$ cat src/rtl/frame_serializer.sv
// frame_serializer: double-buffered parallel-to-serial shifter with ready/valid load,
// per-frame bit order and programmable frame length.
module frame_serializer #(
    parameter int bus_width = 8,
    parameter int cnt_width = $clog2(bus_width + 1)
) (
    input  logic                 clk,
    input  logic                 rst,
    input  logic                 enable,
    input  logic                 data_valid,
    output logic                 data_ready,
    input  logic [bus_width-1:0] p_data,
    input  logic                 msb_first,
    input  logic [cnt_width-1:0] frame_len,
    output logic                 s_data,
    output logic                 busy,
    output logic                 frame_done
);
    localparam logic [cnt_width-1:0] full_len = cnt_width'(bus_width);

    typedef enum logic {IDLE, SHIFT} state_t;
    state_t state, state_nxt;

    logic                 hold_full, hold_msb;
    logic [bus_width-1:0] hold_data;
    logic [cnt_width-1:0] hold_len;
    logic [bus_width-1:0] shreg, aligned;
    logic                 sh_msb;
    logic [cnt_width-1:0] cnt, len_legal;
    logic                 accept, load, step, last;

    assign data_ready = !hold_full;
    assign busy       = state == SHIFT;
    assign accept     = data_valid && !hold_full;
    assign len_legal  = (frame_len == '0 || frame_len > full_len) ? full_len : frame_len;
    assign step       = state == SHIFT && enable;
    assign last       = step && cnt == cnt_width'(1);
    assign load       = hold_full && (state == IDLE || last);
    // MSB frames are left-aligned so the first bit always sits at the top of the shifter
    assign aligned    = hold_msb ? hold_data << (full_len - hold_len) : hold_data;

    always_comb begin
        state_nxt = state;
        if (load) state_nxt = SHIFT;
        else if (last) state_nxt = IDLE;
    end

    always_ff @(posedge clk or negedge rst) begin
        if (!rst) state <= IDLE;
        else state <= state_nxt;
    end

    always_ff @(posedge clk or negedge rst) begin
        if (!rst) begin
            hold_full  <= 1'b0;
            hold_msb   <= 1'b0;
            hold_data  <= '0;
            hold_len   <= '0;
            shreg      <= '0;
            sh_msb     <= 1'b0;
            cnt        <= '0;
            s_data     <= 1'b0;
            frame_done <= 1'b0;
        end else begin
            if (accept) begin
                hold_data <= p_data;
                hold_msb  <= msb_first;
                hold_len  <= len_legal;
            end
            if (load) hold_full <= 1'b0;
            else if (accept) hold_full <= 1'b1;
            frame_done <= last;
            if (step) s_data <= sh_msb ? shreg[bus_width-1] : shreg[0];
            if (load) begin
                shreg  <= aligned;
                sh_msb <= hold_msb;
                cnt    <= hold_len;
            end else if (step) begin
                shreg <= sh_msb ? shreg << 1 : shreg >> 1;
                cnt   <= cnt - cnt_width'(1);
            end
        end
    end
endmodule

$ cat config.mk
export PLATFORM = ihp-sg13g2
export DESIGN_NAME = frame_serializer
export DESIGN_NICKNAME = d
export VERILOG_FILES = /design/src/rtl/frame_serializer.sv
export SDC_FILE = /design/constraint.sdc
export NUM_CORES = 1
export LEC_CHECK = 0
export BUFFER_PORTS_ARGS = -buffer_cell sg13g2_buf_2
export CAP_MARGIN = 10
export CORE_AREA = 20 20 124 96
export CTS_BUF_LIST = sg13g2_buf_2
export DETAILED_ROUTE_END_ITERATION = 6
export DIE_AREA = 0 0 144 116
export PLACE_DENSITY = 0.78
export SYNTH_ARGS = -nofsm -noshare
export SYNTH_HDL_FRONTEND = slang
export SYNTH_SLANG_ARGS = --single-unit
$ cat constraint.sdc
create_clock -name clk -period 1.3 [get_ports clk]
set_clock_uncertainty 0.2 [all_clocks]
set_input_delay 0.065 -clock clk [delete_from_list [all_inputs] [get_ports clk]]
set_output_delay 0.065 -clock clk [all_outputs]
set_load 0.01 [all_outputs]
# Word-level counts from Yosys, hierarchy flattened
# Index checks and enable logic that the tools add are counted.
[classes]
n_reduce_logical = 11
shifts = 1
n_bitwise = 1
order_cmp = 1
n_addsub = 2
eq_ne = 1
muxes = 12
[op_table]
columns = ["cell", "count"]
rows = [
  ["8-bit two-way mux", 4],
  ["4-bit two-way mux", 3],
  ["8-bit by 4-bit left shift with 8-bit output", 1],
  ["2-bit nonzero test", 3],
  ["1-bit two-way mux", 5],
  ["4-bit by 1-bit equality test with 1-bit output (second input constant)", 1],
  ["4-bit > comparator (second input constant)", 1],
  ["1-bit logical AND", 4],
  ["4-bit logical NOT", 1],
  ["4-bit by 1-bit subtractor with 4-bit output (second input constant)", 1],
  ["4-bit subtractor (first input constant)", 1],
  ["1-bit logical OR", 2],
  ["1-bit logical NOT", 1],
  ["1-bit inverter", 1],
]
[totals]
ff_bits = 30
input_bits = 17
out_inout_bits = 4
word_cells = 39

# Longest topological paths before layout
# Gate-level depths: netlist of run 1.
[depth]
ltp_word = 5
depth_mapped = 7
mapped_depth_nobuf = 5

# Worst setup path after synthesis of run 1
# OpenSTA, ideal clock, no wires.
[synth_path]
path_kind = "register to register"
from = "reg hold_len[1]"
to = "reg shreg[6]"
slack_ns = 0.024
n_path_buf = 1
stages_incl_launch_ff = 7
arrival_ns = 0.938
setup_ns = 0.138
required_ns = 0.962
period_less_slack_ns = 1.276
path_cell_list = "dfrbpq_1 -> buf_16 -> nor3_2 -> xnor2_1 -> nand2_2 -> or4_1 -> a221oi_1"
[synth_between]
elab_chain_len = 4
[synth_rtl]
columns = ["element", "line", "source"]
rows = [
  ["start: declaration", "26", "logic [cnt_width-1:0] hold_len;"],
  ["start signal: assignment", "68", "hold_len <= len_legal;"],
  ["4-bit subtractor", "40", "assign aligned = hold_msb ? hold_data << (full_len - hold_len) : hold_data;"],
  ["8-bit by 4-bit left shift with 8-bit output", "40", ""],
  ["8-bit two-way mux", "40", ""],
  ["8-bit two-way mux", "74", "if (load) begin"],
  ["end signal: assignment", "75", "shreg <= aligned;"],
  ["end signal: assignment", "79", "shreg <= sh_msb ? shreg << 1 : shreg >> 1;"],
  ["end: declaration", "27", "logic [bus_width-1:0] shreg, aligned;"],
]
# Every way passes these cells.
# A chain may end at the register's enable or synchronous reset.

# Worst setup path after layout of run 1
[layout_path]
from = "reg hold_len[0]"
to = "reg shreg[6]"
# Same word-level chain as after synthesis.

==> results.txt, run 1 <==
- Result of the run: finished with violations
* Violated checks: setup timing
* Cell chain of the critical path: nor3_2 -> xnor2_1 -> nand2_2 -> or4_1 -> a221oi_1
- Sequential fraction of the synthesis area: 44.80%
* Die span in x: 144 µm
* Worst-case headroom to the max-slew limit: 89.65%
- Max-slew violation count: 0
* Power per Cell Area: 1032 nW/µm²
- Number of global-route vias before repair: 1765
* Ranking of synthesized cells by area: dfrbpq_1 (45%), mux2_1 (8.3%), o21ai_1 (5.5%)
- Utilization after layout: 56.02%
* Fraction of layout instances using a drive strength above 1: 19.86%
* Transition at the pin with the smallest max-transition slack: 0.2594 ns
* Die footprint: 16700 µm²
* Overflow left after global routing: 0
- Total number of vias: 1721
- H-tree depth: 3
- After detailed routing, the average wire length per cell comes to 23.36 µm.
* Type of the worst setup path: reg -> reg
- Min-delay worst type: in -> reg
- Once the floorplan was initialized, standard cells occupied 44.05% of the core.
* Number of buffers created by CTS: 9
- In the detailed route, the total length drawn on Metal3 is 3064 µm.
- Crit Path Max Fanout: 4
* Critical path data arrival time: 1.21 ns
- The first TritonRoute pass finished after 4 iterations.
- Count of buffer and inverter cells on the critical path: 0
* CTS Root Cell: buf_2
* Mux cell area share after synthesis: 9.459%
* Shortest clock period the worst path allows after layout: 1.300 ns
- Setup repair after global routing missed its margin: yes
- A synthesized cell averages 15.77 µm².
- The cell family contributing the most delay on the critical path is simple AND/OR/NAND/NOR gates.
- Antenna diode instance count: 0
- Highest Clock Rate: 769.2 MHz
- Mapped Nets: 225
* Placement-stage cell area: 3622 µm²
* Number of antenna violations at the first check in global routing: 0
- Quantity of I/O buffers inserted on ports: 20
- The detail route stage leaves a number of antenna-violating nets equal to 0.
- Synthesis produced 208 cells.
- Setup violations remaining at the end of the flow were counted as 1.
- Area fraction of the dominant cell type after synthesis: 44.80%
- In this design, the stage delay of the slowest critical-path cell is 0.21 ns.
- During tapcell insertion the tool placed 0 well taps.
* Overall fraction of global-route tracks in use: 5.516%
- Number of DRC violations after detailed-routing iteration 0: 130
* Final worst-path setup slack: -0.00002842 ns
- The finished cells cover 4171 µm².
* TritonCTS sink count: 30
- For the worst-skew pair, the clock arrives at the later sink with an insertion delay of 0.25 ns.
* Boundary pin count: 21
- Wire segments on Metal4 add up to 51 µm in the final route.
- dfrbpq_1 takes more of the synthesized area than any other cell.
- Global-route wire length before repair: 10530 µm
- The number of different library cells used by synthesis comes to 30.
- CP endpoint kind: register
* Slowest stage cell on the critical path: or4_1
* Placed wire-length estimate: 5020 µm
- Drt drc: 0
- Summing the areas of all and, or, nand and nor instances in the mapped netlist gives 21.85% of the synthesized area.
- Synthesis inferred 30 register bits.
- The worst setup path is launched from a register.
* Max layer used: Metal4
* Fraction of the mapped netlist area in compound gates: 16.14%
- Average via count per standard cell: 5.997
- LEAKAGE: 232.5 nW
- At the worst endpoint, the required time is 1.21 ns.
- Combinational family with the most area after synthesis: simple AND/OR/NAND/NOR gates
* Worst voltage drop across the vdd grid: 9.975 mV
- Number of failing hold endpoints at the final stage: 0
- Number of standard-cell rows in the floorplan: 19
- Overall routed net length: 6705 µm
- Nets@finish: 304
- After layout, the worst path uses 100.0% of the clock period.
* Setup slack at placement: -0.01808 ns
- Synthesized area: 3280 µm²
- Longest Clk Path Bufs: 2
- TritonCTS built the clock tree.
- The max-fanout violation count is 0.
- Entering global routing, the biggest net connects 9 pins.
- The region available for standard cell placement spans 7446 µm².
* Area overhead of the layout relative to synthesis: 27.16%
- Metal2 routed wirelength after detailed routing: 3588 µm
- Of the total synthesized cell area, the portion taken by XOR and XNOR cells is 0.4425%.
* Clock transition at the register clock pins on the worst setup and hold paths after CTS: 0.06 ns
- Weighted congestion at the end of routability-driven global placement: 0.5057
- Across the run, the number of max-cap violations was 0.
- Height of the die: 116 µm
- Synthesis Warnings: 1
-- metal layers --
metal / up-vias / track usage, %
Metal1: 922 / -
Metal2: 777 / 13.52
Metal3: 22 / 9.091
Metal4: 0 / 0
Metal5: - / 0
-- worst register-to-register path, stage by stage, from the launching register on --
cell and delay, ns:
dfrbpq_2 0.20, nor3_2 0.17, xnor2_1 0.16, nand2_2 0.08
or4_1 0.21, a221oi_1 0.14
-- cell usage in the layout (no fill, tap or decap), types with 7 or more instances in the layout --
cell           count
buf_2             36
buf_1             30
dfrbpq_1          26
o21ai_1           20
dlygate4sd3_1     20
inv_1             18
a21oi_1           15
mux2_1            15
nand2_1           13
nor2_1            12
nor3_1            11
nand2b_1           7
a221oi_1           7
a22oi_1            7
-- timing repair --
action	4_1_cts	5_1_grt
hold buffers	20	0
setup buffers	0	5
resized for setup	3	19
gates cloned	0	0
setup endpoints to repair	7	10
pin swaps	0	7
hold endpoints to repair	25	0
-- synthesized netlist by cell type --
library cell  count
mux4_1            1
xnor2_1           1
nor3_2            1
mux2_1           15
nand2_1          13
a21o_1            2
dfrbpq_1         30
nand3b_1          3
nor3_1           11
o21ai_1          20
nand4_1           4
buf_4             1
nand2b_1          8
buf_16            1
and3_1            1
a22oi_1           7
a221oi_1          7
or3_1             2
nand2_2           1
nor4_1            1
buf_1             9
or2_1             5
inv_1            16
nor2b_1           5
or4_1             2
buf_2             3
and2_1            2
nor2_1           15
a21oi_1          16
nand3_1           5
-- through the flow --
| stage | total power, mW | hold slack (ns) | TNS, ns | cells |
|---|---|---|---|---|
| floorplan | 3.205 | -0.03943 | 0 | 208 |
| global placement | 3.634 | 0.02450 | 0 | 251 |
| detailed placement | 3.694 | 0.03076 | -0.05009 | 251 |
| CTS | 4.127 | 0.05355 | 0 | 282 |
| global route | 4.553 | 0.04493 | -0.2230 | 287 |
| finish | 4.305 | 0.04289 | -0.00002842 | 287 |
-- cell type report --
cell class,count,area (µm²)
sequential,30,1477
timing repair buffer,82,898.1
inverter,16,87.09
clock buffer,9,81.65
fill,404,3275
multi-input combinational,148,1617
clock inverter,2,10.89
-- cell families after synthesis --
group	count (synthesis)
DFF	30
muxes	16
buffers and inverters	30
and+or+nand+nor	79
xor gates and xnor gates	1
AOI/OAI and AO/OA	52
-- state kept, by name, indices dropped and copies added, names as in the netlist --
register and cells:
hold_full 1, shreg 8, hold_data 8, hold_len 4
cnt 4, frame_done 1, sh_msb 1, hold_msb 1
busy 1, s_data 1
-- report_power, final --
part	internal, mW	total [mW]	switching [mW]
combinational	0.992	1.88	0.892
clock	0.140	0.356	0.216
sequential	1.81	2.06	0.252
total	2.94	4.31	1.36
-- final timing paths --
path	start	endpoint	slack (ns)	cells after the start
setup / recovery	hold_len[0]$_DFFE_PN0P_	shreg[6]$_DFFE_PN0P_	-0.00003	5
hold / removal	data_valid	hold_msb$_DFFE_PN0P_	0.04	5
setup reg to reg	hold_len[0]$_DFFE_PN0P_	shreg[6]$_DFFE_PN0P_	-0.00003	5
hold reg to reg	cnt[3]$_DFFE_PN0P_	cnt[3]$_DFFE_PN0P_	0.11	2
max in group asynchronous	rst	shreg[1]$_DFFE_PN0P_	0.37	3
min in group asynchronous	rst	hold_len[0]$_DFFE_PN0P_	0.19	2
Note: power is estimated with default switching activity, not from simulation.
==> run 2, diff against run 1 <==
==> config.mk (replaced) <==
export PLATFORM = ihp-sg13g2
export DESIGN_NAME = frame_serializer
export DESIGN_NICKNAME = d
export VERILOG_FILES = /design/src/rtl/frame_serializer.sv
export SDC_FILE = /design/constraint.sdc
export NUM_CORES = 1
export LEC_CHECK = 0
export ABC_AREA = 1
export BUFFER_PORTS_ARGS = -buffer_cell sg13g2_buf_2
export CAP_MARGIN = 10
export CORE_AREA = 20 20 108 111
export CTS_BUF_LIST = sg13g2_buf_2
export DETAILED_ROUTE_END_ITERATION = 6
export DIE_AREA = 0 0 128 131
export PLACE_DENSITY = 0.77
export SYNTH_ARGS = -nofsm -noshare
export SYNTH_HDL_FRONTEND = slang
export SYNTH_SLANG_ARGS = --single-unit
==> run 2 against run 1 <==
The run now ends clean. Clock power is 1% lower. First-iteration DRC count is 34% lower. Wire length hardly changed. Critical path depth is 3 higher. Combinational power hardly changed. Non-clock buffer count is 5 lower.
==> results.txt, run 2 <==
- The post-layout utilization of the core was 55.62% (-0.40 points).
- LEAKAGE: 234.3 nW (+0.76%)
- The library cell used most frequently in the layout, excluding fill and tap cells, is nand2_1.
* Number of buffers created by CTS: 9 (unchanged)
* Overall fraction of global-route tracks in use: 5.545% (+0.029 points)
- The antenna diode instance count is 0 (unchanged).
* Average via count per standard cell: 5.494 (-8.4%)
- Quantity of I/O buffers inserted on ports: 20 (unchanged)
- Syn_area_per_cell: 13.09 µm² (-17%)
- Power per Cell Area: 1009 nW/µm² (-2.2%)
- The critical-path maximum fanout was 6 (+2).
- Maximum capacitance violations: 0 (unchanged)
* Critical path data arrival time: 1.21 ns (about the same)
* Area fraction of the dominant cell type after synthesis: 44.05% (-0.76 points)
- Placed wire-length estimate: 4710 µm (-6.2%)
- TritonCTS sink count: 30 (unchanged)
- The number of inserted filler cells in the final layout is 440 (+8.9%).
- The number of different library cells in the post-synthesis netlist came to 24 (-20%).
* Worst-case headroom to the max-slew limit: 90.64% (+0.98 points)
- The number of tap cells inserted came to 0 (unchanged).
- Most frequent cell on the critical path: nand2_2
- Min-delay worst type: in -> reg
- Area overhead of the layout relative to synthesis: 27.30%
- CP endpoint kind: register
* Drt drc: 0 (unchanged)
- The placer congestion estimate is 0.5032 (-0.49%).
- The worst setup path is launched from a register.
- The maximum clock insertion buffer count came to 2 (unchanged).
- The first-pass GRT wire length came to 10450 µm (-0.75%).
* Pin count of the biggest net entering global routing: 9 (unchanged)
- Area taken by flip-flops and latches: 1477 µm² (unchanged)
- The final antenna-violating net count came to 0 (unchanged).
* Slowest stage cell on the critical path: dfrbpq_2
- The starting density of the core is 43.69% (-0.36 points).
- The biggest area contributor in the post-synthesis netlist is dfrbpq_1.
* Total iterations of the first detailed-routing run: 4 (unchanged)
- The final-report max-slew violation count came to 0 (unchanged).
- Metal3 routed WL: 2668 µm (-13%)
- CTS Root Cell: buf_2
* Type of the worst setup path: reg -> reg
- Synthesized area: 3337 µm² (+1.7%)
- The commonest cells after synthesis are nand2_1 (96), dfrbpq_1 (30), inv_1 (23), nand3_1 (19), o21ai_1 (19).
* Source-to-sink clock delay at the later pin of the worst-skew pair: 0.24 ns (about the same)
* Post-synth top flop: dfrbpq_1
- The endpoint required time on the critical path was 1.23 ns (+0.02 ns).
- Clock transition at the register clock pins on the worst setup and hold paths after CTS: 0.06 ns (about the same)
- By area the synthesized netlist is led by dfrbpq_1 (44%), nand2_1 (21%), nand3_1 (5.2%).
* Boundary pin count: 21 (unchanged)
* Setup TNS: 0 ns (+0.00002842 ns)
- Final count of negative-setup-slack endpoints: 0 (-1)
- The max-fanout violation count is 0 (unchanged).
- Mapped Nets: 272 (+21%)
- The area of the die was 16770 µm² (+0.38%).
- Result of the run: finished, final reports clean
- Metal2 routed wirelength after detailed routing: 3745 µm (+4.4%)
- The via count of the first global-routing pass was 1850 (+4.8%).
- Highest Clock Rate: 784.7 MHz (+2.0%)
- The total wirelength of the detailed-routed design is 6704 µm (about the same).
- TritonCTS built the clock tree.
- The number of nets in the finished design is 353 (+16%).
- The routed length on Metal4 was 291 µm (+470%).
* End of the worst register-to-register path: shreg[5]$_DFFE_PN0P_
- Number of antenna violations at the first check in global routing: 0 (unchanged)
- Number of failing hold endpoints at the final stage: 0 (unchanged)
* Most used cells in the layout excluding fill and tap cells: nand2_1 (87), buf_2 (34), buf_1 (31)
- Max stage delay on crit path: 0.23 ns (+0.02 ns)
- The flop and latch count out of synthesis was 30 (unchanged).
- Yosys instantiated no cell more often than nand2_1.
- Setup repair after global routing missed its margin: yes
* Overflow left after global routing: 0 (unchanged)
- Cell chain of the critical path: nor2_2 -> xnor2_1 -> buf_2 -> nand3_1 -> nand2_2 -> nand2_2 -> nand2_2 -> nand2_1
- The vertical extent of the die is 131 µm (+13%).
- Number of standard cells in the layout, taps in and fillers out: 336 (+17%)
- The multi-input combinational cell area was 1716 µm² (+6.2%).
* Placement-stage cell area: 3632 µm² (+0.30%)
- The minimum clock period after layout came to 1.274 ns (-0.02571 ns).
- Area of the core: 7637 µm² (+2.6%)
* Reg2Reg Launch Point: hold_len[1]$_DFFE_PN0P_
- Fraction of layout instances using a drive strength above 1: 21.73% (+1.9 points)
* Post-DR wirelength/cell: 19.95 µm (-15%)
- Launching element of the worst setup path: hold_len[1]$_DFFE_PN0P_
* Largest registers: hold_data (8), shreg (8)
- The die extent in x was 128 µm (-11%).
* Total number of vias: 1846 (+7.3%)
* Flop-to-flop setup slack: 0.03 ns (+0.03 ns)
* Number of DRC violations after detailed-routing iteration 0: 86 (-34%)
* H-tree depth: 3 (unchanged)
* Synthesis Warnings: 1 (unchanged)
- Area of all placed cells without fillers: 4248 µm² (+1.8%)
- Transition at the pin with the smallest max-transition slack: 0.2347 ns (-0.02469 ns)
- The cell count after placement came to 297 (+18%).
- Sequential fraction of the synthesis area: 44.05% (-0.76 points)
- The peak supply drop is 11.57 mV (+16%).
* Number of standard-cell rows in the floorplan: 23 (+4)
- Cell count after synthesis: 255 (+23%)
- Following the worst setup path forward leads to its endpoint at shreg[5]$_DFFE_PN0P_.
* Count of cells along the worst register-to-register path: 8 (+3)
- The share of the clock period used by the worst path after layout is 98.02% (-2.0 points).
## run 2: changes by cell type in the layout (fill, tap and decap cells not counted), moves of 5 or more
| cell | delta |
|---|---|
| nand2_1 | +74 |
| nand3_1 | +14 |
| mux2_1 | -12 |
| nand2_2 | +11 |
| nor3_1 | -10 |
| a221oi_1 | -7 |
| a22oi_1 | -6 |
| a21oi_2 | +5 |
| inv_2 | +5 |
| nor2_2 | +5 |
## run 2: worst min path at each step
stage                         start                        to  slack [ns]  depth (start not counted)
after global placement    p_data[4]  hold_data[4]$_DFFE_PN0P_        0.03                          3
after global routing         enable      shreg[7]$_DFFE_PN0P_        0.07                          7
after CTS                    enable          busy$_DFFE_PN0P_        0.03                          7
after floorplan                 rst          busy$_DFFE_PN0P_       -0.04                          0
final                        enable      shreg[7]$_DFFE_PN0P_        0.05                          7
after detailed placement  p_data[4]  hold_data[4]$_DFFE_PN0P_        0.04                          3
## run 2: logic make-up (layout without fill, tap and decap cells)
family                 count (synthesis)  in the layout  share of synthesized area, %
multiplexers                           3              3                         1.631
buffers and inverters                 32            113                         7.178
XOR/XNOR                               7              7                         3.045
flip-flops                            30             30                         44.05
AND/OR/NAND/NOR                      145            145                         33.55
AO/OA/AOI/OAI                         38             38                         10.55
## run 2: critical path: cells and delay by family, from the launching register on
kind / cells / cell delay, ns
buffers and inverters: 1 / 0.14
and+or+nand+nor: 6 / 0.42
xor gates and xnor gates: 1 / 0.18
DFF: 1 / 0.23
## run 2: stage by stage
stage / hold WS [ns] / total power [mW] / setup WS, ns
after CTS: 0.02816 / 4.014 / 0.001570
final: 0.05481 / 4.286 / 0.02568
after detailed placement: 0.03774 / 3.596 / -0.009252
after global placement: 0.03283 / 3.564 / 0.05303
after global routing: 0.07352 / 4.591 / -0.04246
after floorplan: -0.03799 / 3.217 / 0.09915
## run 2: cell type report
class	count	share of cell area, %
multi-input cells	193	40.41
flip-flops and latches	30	34.77
repair buffers	77	19.22
inverters	25	3.417
clock buffers	9	1.922
clock inverters	2	0.2563
## run 2: where the power goes
group | internal (mW) | switching [mW]
Clock | 0.140 | 0.212
Combinational | 0.823 | 1.06
Sequential | 1.82 | 0.230
## run 2: what timing repair did
| item | in CTS | in global routing |
|---|---|---|
| endpoints found under the setup margin | 7 | 14 |
| cloned | 0 | 0 |
| setup buffers | 1 | 9 |
| pin swaps | 1 | 20 |
| resized for setup | 0 | 38 |
| hold buffers | 18 | 0 |
| endpoints found under the hold margin | 20 | 0 |
## run 2: routing by layer
layer | part of all wire [%] | GRT usage, %
Metal2 | 56 | 14.28
Metal5 | 0 | 0
Metal3 | 40 | 8.232
Metal4 | 4.3 | 0.3276
==> run 3, diff against run 2 <==
--- a/config.mk
+++ b/config.mk
@@ -6,7 +6,7 @@
 export NUM_CORES = 1
 export LEC_CHECK = 0
 export ABC_AREA = 1
-export BUFFER_PORTS_ARGS = -buffer_cell sg13g2_buf_2
+export BUFFER_PORTS_ARGS = -buffer_cell sg13g2_buf_4
 export CAP_MARGIN = 10
 export CORE_AREA = 20 20 108 111
 export CTS_BUF_LIST = sg13g2_buf_2
==> run 3 against run 2 <==
The flow now finishes with violations (hold timing). Maximum frequency is 1.5% higher. Final area is 0.21% higher. Sequential power hardly changed. Wire length shrank 4.3%. Via count down 2.9%. Highest routed layer is now Metal5.
==> results.txt, run 3 (synthesized netlist as in run 2, its figures left out) <==
* Post-DR wirelength/cell: 19.21 µm (-3.7%)
- The library cell used most frequently in the layout, excluding fill and tap cells, is nand2_1.
* Required time of the critical path: 1.22 ns (about the same)
- Highest Clock Rate: 796.6 MHz (+1.5%)
* Most used cells in the layout excluding fill and tap cells: nand2_1 (96), dfrbpq_1 (27), buf_1 (26)
- The data arrival at the endpoint of the critical path came to 1.18 ns (-0.03 ns).
- Placed wire-length estimate: 4815 µm (+2.2%)
* Total number of vias: 1793 (-2.9%)
- The post-route worst hold slack was -0.01900 ns (-0.07381 ns).
* Placement-stage cell area: 3758 µm² (+3.4%)
- Count of cells along the worst register-to-register path: 6 (-2)
- The static leakage is 232.7 nW (-0.68%).
- The power per standard cell area was 975.3 nW/µm² (-3.3%).
- The final reports fail on hold timing.
* Overflow left after global routing: 0 (unchanged)
* Drt drc: 0 (unchanged)
- The number of inserted filler cells in the final layout was 448 (+1.8%).
* Total iterations of the first detailed-routing run: 4 (unchanged)
- The cell depth of the worst hold path was 6 (-1).
* Nets@finish: 351 (-0.57%)
* Well-tap cell count: 0 (unchanged)
- Die span in x: 128 µm (unchanged)
* Global-route wire length before repair: 10470 µm (+0.13%)
- The reported max-cap violation count came to 0 (unchanged).
* H-tree depth: 3 (unchanged)
- The worst slew margin relative to its limit was 90.61% (about the same).
- Number of antenna violations at the first check in global routing: 0 (unchanged)
- Number of buffers created by CTS: 9 (unchanged)
- The multi-input combinational cell area came to 1642 µm² (-4.3%).
* Number of standard-cell rows in the floorplan: 23 (unchanged)
- The area used by sequential logic in the layout was 1475 µm² (-0.12%).
- Transition at the pin with the smallest max-transition slack: 0.2354 ns (+0.0006790 ns)
- The total power draw is 4.152 mW (-3.1%).
- The fraction of final layout cells with drive strength greater than 1 was 15.87% (-5.9 points).
* Largest registers: hold_data (8), shreg (8)
- The area growth from synthesis to layout is 27.57%.
- Antenna diode instance count: 0 (unchanged)
- The final-report max-slew violation count is 0 (unchanged).
* Height of the die: 131 µm (unchanged)
* Final worst-path cycle share: 96.56% (-1.5 points)
- CP endpoint kind: register
- Boundary pin count: 21 (unchanged)
* CTS tree: done
- The total clock sinks was 30 (unchanged).
* Final count of negative-setup-slack endpoints: 0 (unchanged)
- Area of all placed cells without fillers: 4257 µm² (+0.21%)
- The clock network latency to the later pin of the worst-skew pair was 0.24 ns (about the same).
- The final antenna-violating net count came to 0 (unchanged).
- STA classifies the critical path startpoint as a register.
* CTS Root Cell: buf_2
* Min-delay worst type: in -> reg
- Quantity of I/O buffers inserted on ports: 20 (unchanged)
- The minimum clock period after layout was 1.255 ns (-0.01901 ns).
- The routed via count divided by cell count was 5.368 (-2.3%).
- The maximum clock insertion buffer count is 2 (unchanged).
- Number of failing hold endpoints at the final stage: 6 (+6)
* Weighted congestion at the end of routability-driven global placement: 0.5060 (+0.56%)
- Overall routed net length: 6415 µm (-4.3%)
- Crit Path Max Fanout: 3 (-3)
* Number of max-fanout violations in the final report: 0 (unchanged)
- Pin count of the biggest net entering global routing: 9 (unchanged)
- Worst voltage drop across the vdd grid: 10.01 mV (-14%)
- The starting density of the core came to 43.69% (unchanged).
- The area of the die was 16770 µm² (unchanged).
- Result of the run: finished with violations
- Overall fraction of global-route tracks in use: 5.611% (+0.067 points)
* Setup repair after global routing missed its margin: yes
- The number of DRC markers after the initial detailed-route iteration came to 97 (+13%).
* Number of global-route vias before repair: 1826 (-1.3%)
- The area of the core is 7637 µm² (unchanged).
* Clock transition at the register clock pins on the worst setup and hold paths after CTS: 0.05 ns (about the same)
- Type of the worst setup path: reg -> reg
run 3: cell count changes in the layout (fill, tap and decap cells not counted), sizes merged:
cell         before  now
dlygate4sd3      18   20
buf              68   64
run 3: worst paths after layout:
check	start	end	slack, ns
setup / recovery	cnt[3]$_DFFE_PN0P_	busy$_DFFE_PN0P_	0.04
hold / removal	data_valid	hold_data[6]$_DFFE_PN0P_	-0.02
setup reg to reg	cnt[3]$_DFFE_PN0P_	busy$_DFFE_PN0P_	0.04
hold reg to reg	shreg[1]$_DFFE_PN0P_	shreg[1]$_DFFE_PN0P_	0.10
max in group asynchronous	rst	hold_data[0]$_DFFE_PN0P_	0.39
min in group asynchronous	rst	shreg[0]$_DFFE_PN0P_	0.20
run 3: metrics by stage:
step / std cells / setup slack [ns] / utilization (%) / setup TNS [ns] / hold slack [ns]
4_1_cts: 331 / 0.01265 / 54.91 / 0 / -0.01127
2_1_floorplan: 255 / 0.09915 / - / 0 / -0.03799
3_3_place_gp: 299 / 0.06585 / 49.20 / 0 / 0.03199
6_report: 334 / 0.04469 / 55.74 / 0 / -0.01900
5_1_grt: 334 / -0.02573 / 55.74 / -0.06113 / -0.02311
3_5_place_dp: 299 / 0.04635 / 49.20 / 0 / 0.03501
run 3: worst max-delay path, stage by stage, from the launching register on:
cell	delay, ns
dfrbpq_1	0.20
nor2_1	0.07
nand4_1	0.09
buf_2	0.11
nand2_2	0.04
dlygate4sd3_1	0.37
nand2_1	0.05
run 3: per-layer routing:
layer   wire length (µm)  track usage (%)
Metal2              3557            14.85
Metal3              2640            8.168
Metal4               181           0.1365
Metal5                35                0
run 3: area by class of cell:
type	instances	area share (%)
Clock buffer	9	1.918
Clock inverter	2	0.2558
Inverter	25	3.367
Multi-Input combinational cell	193	38.58
Sequential cell	30	34.65
Timing Repair Buffer	75	21.23
run 3: repair_timing:
| item | 4_1_cts | 5_1_grt |
|---|---|---|
| hold buffers | 21 | 1 |
| gates resized for setup | 0 | 16 |
| setup endpoints to repair | 0 | 19 |
| hold endpoints to repair | 25 | 7 |
| setup buffers | 0 | 4 |
run 3: power by group:
| group | total, mW | internal [mW] | switching [mW] |
|---|---|---|---|
| clock | 0.348 | 0.140 | 0.208 |
| sequential | 2.05 | 1.82 | 0.228 |
| combinational | 1.75 | 0.803 | 0.950 |
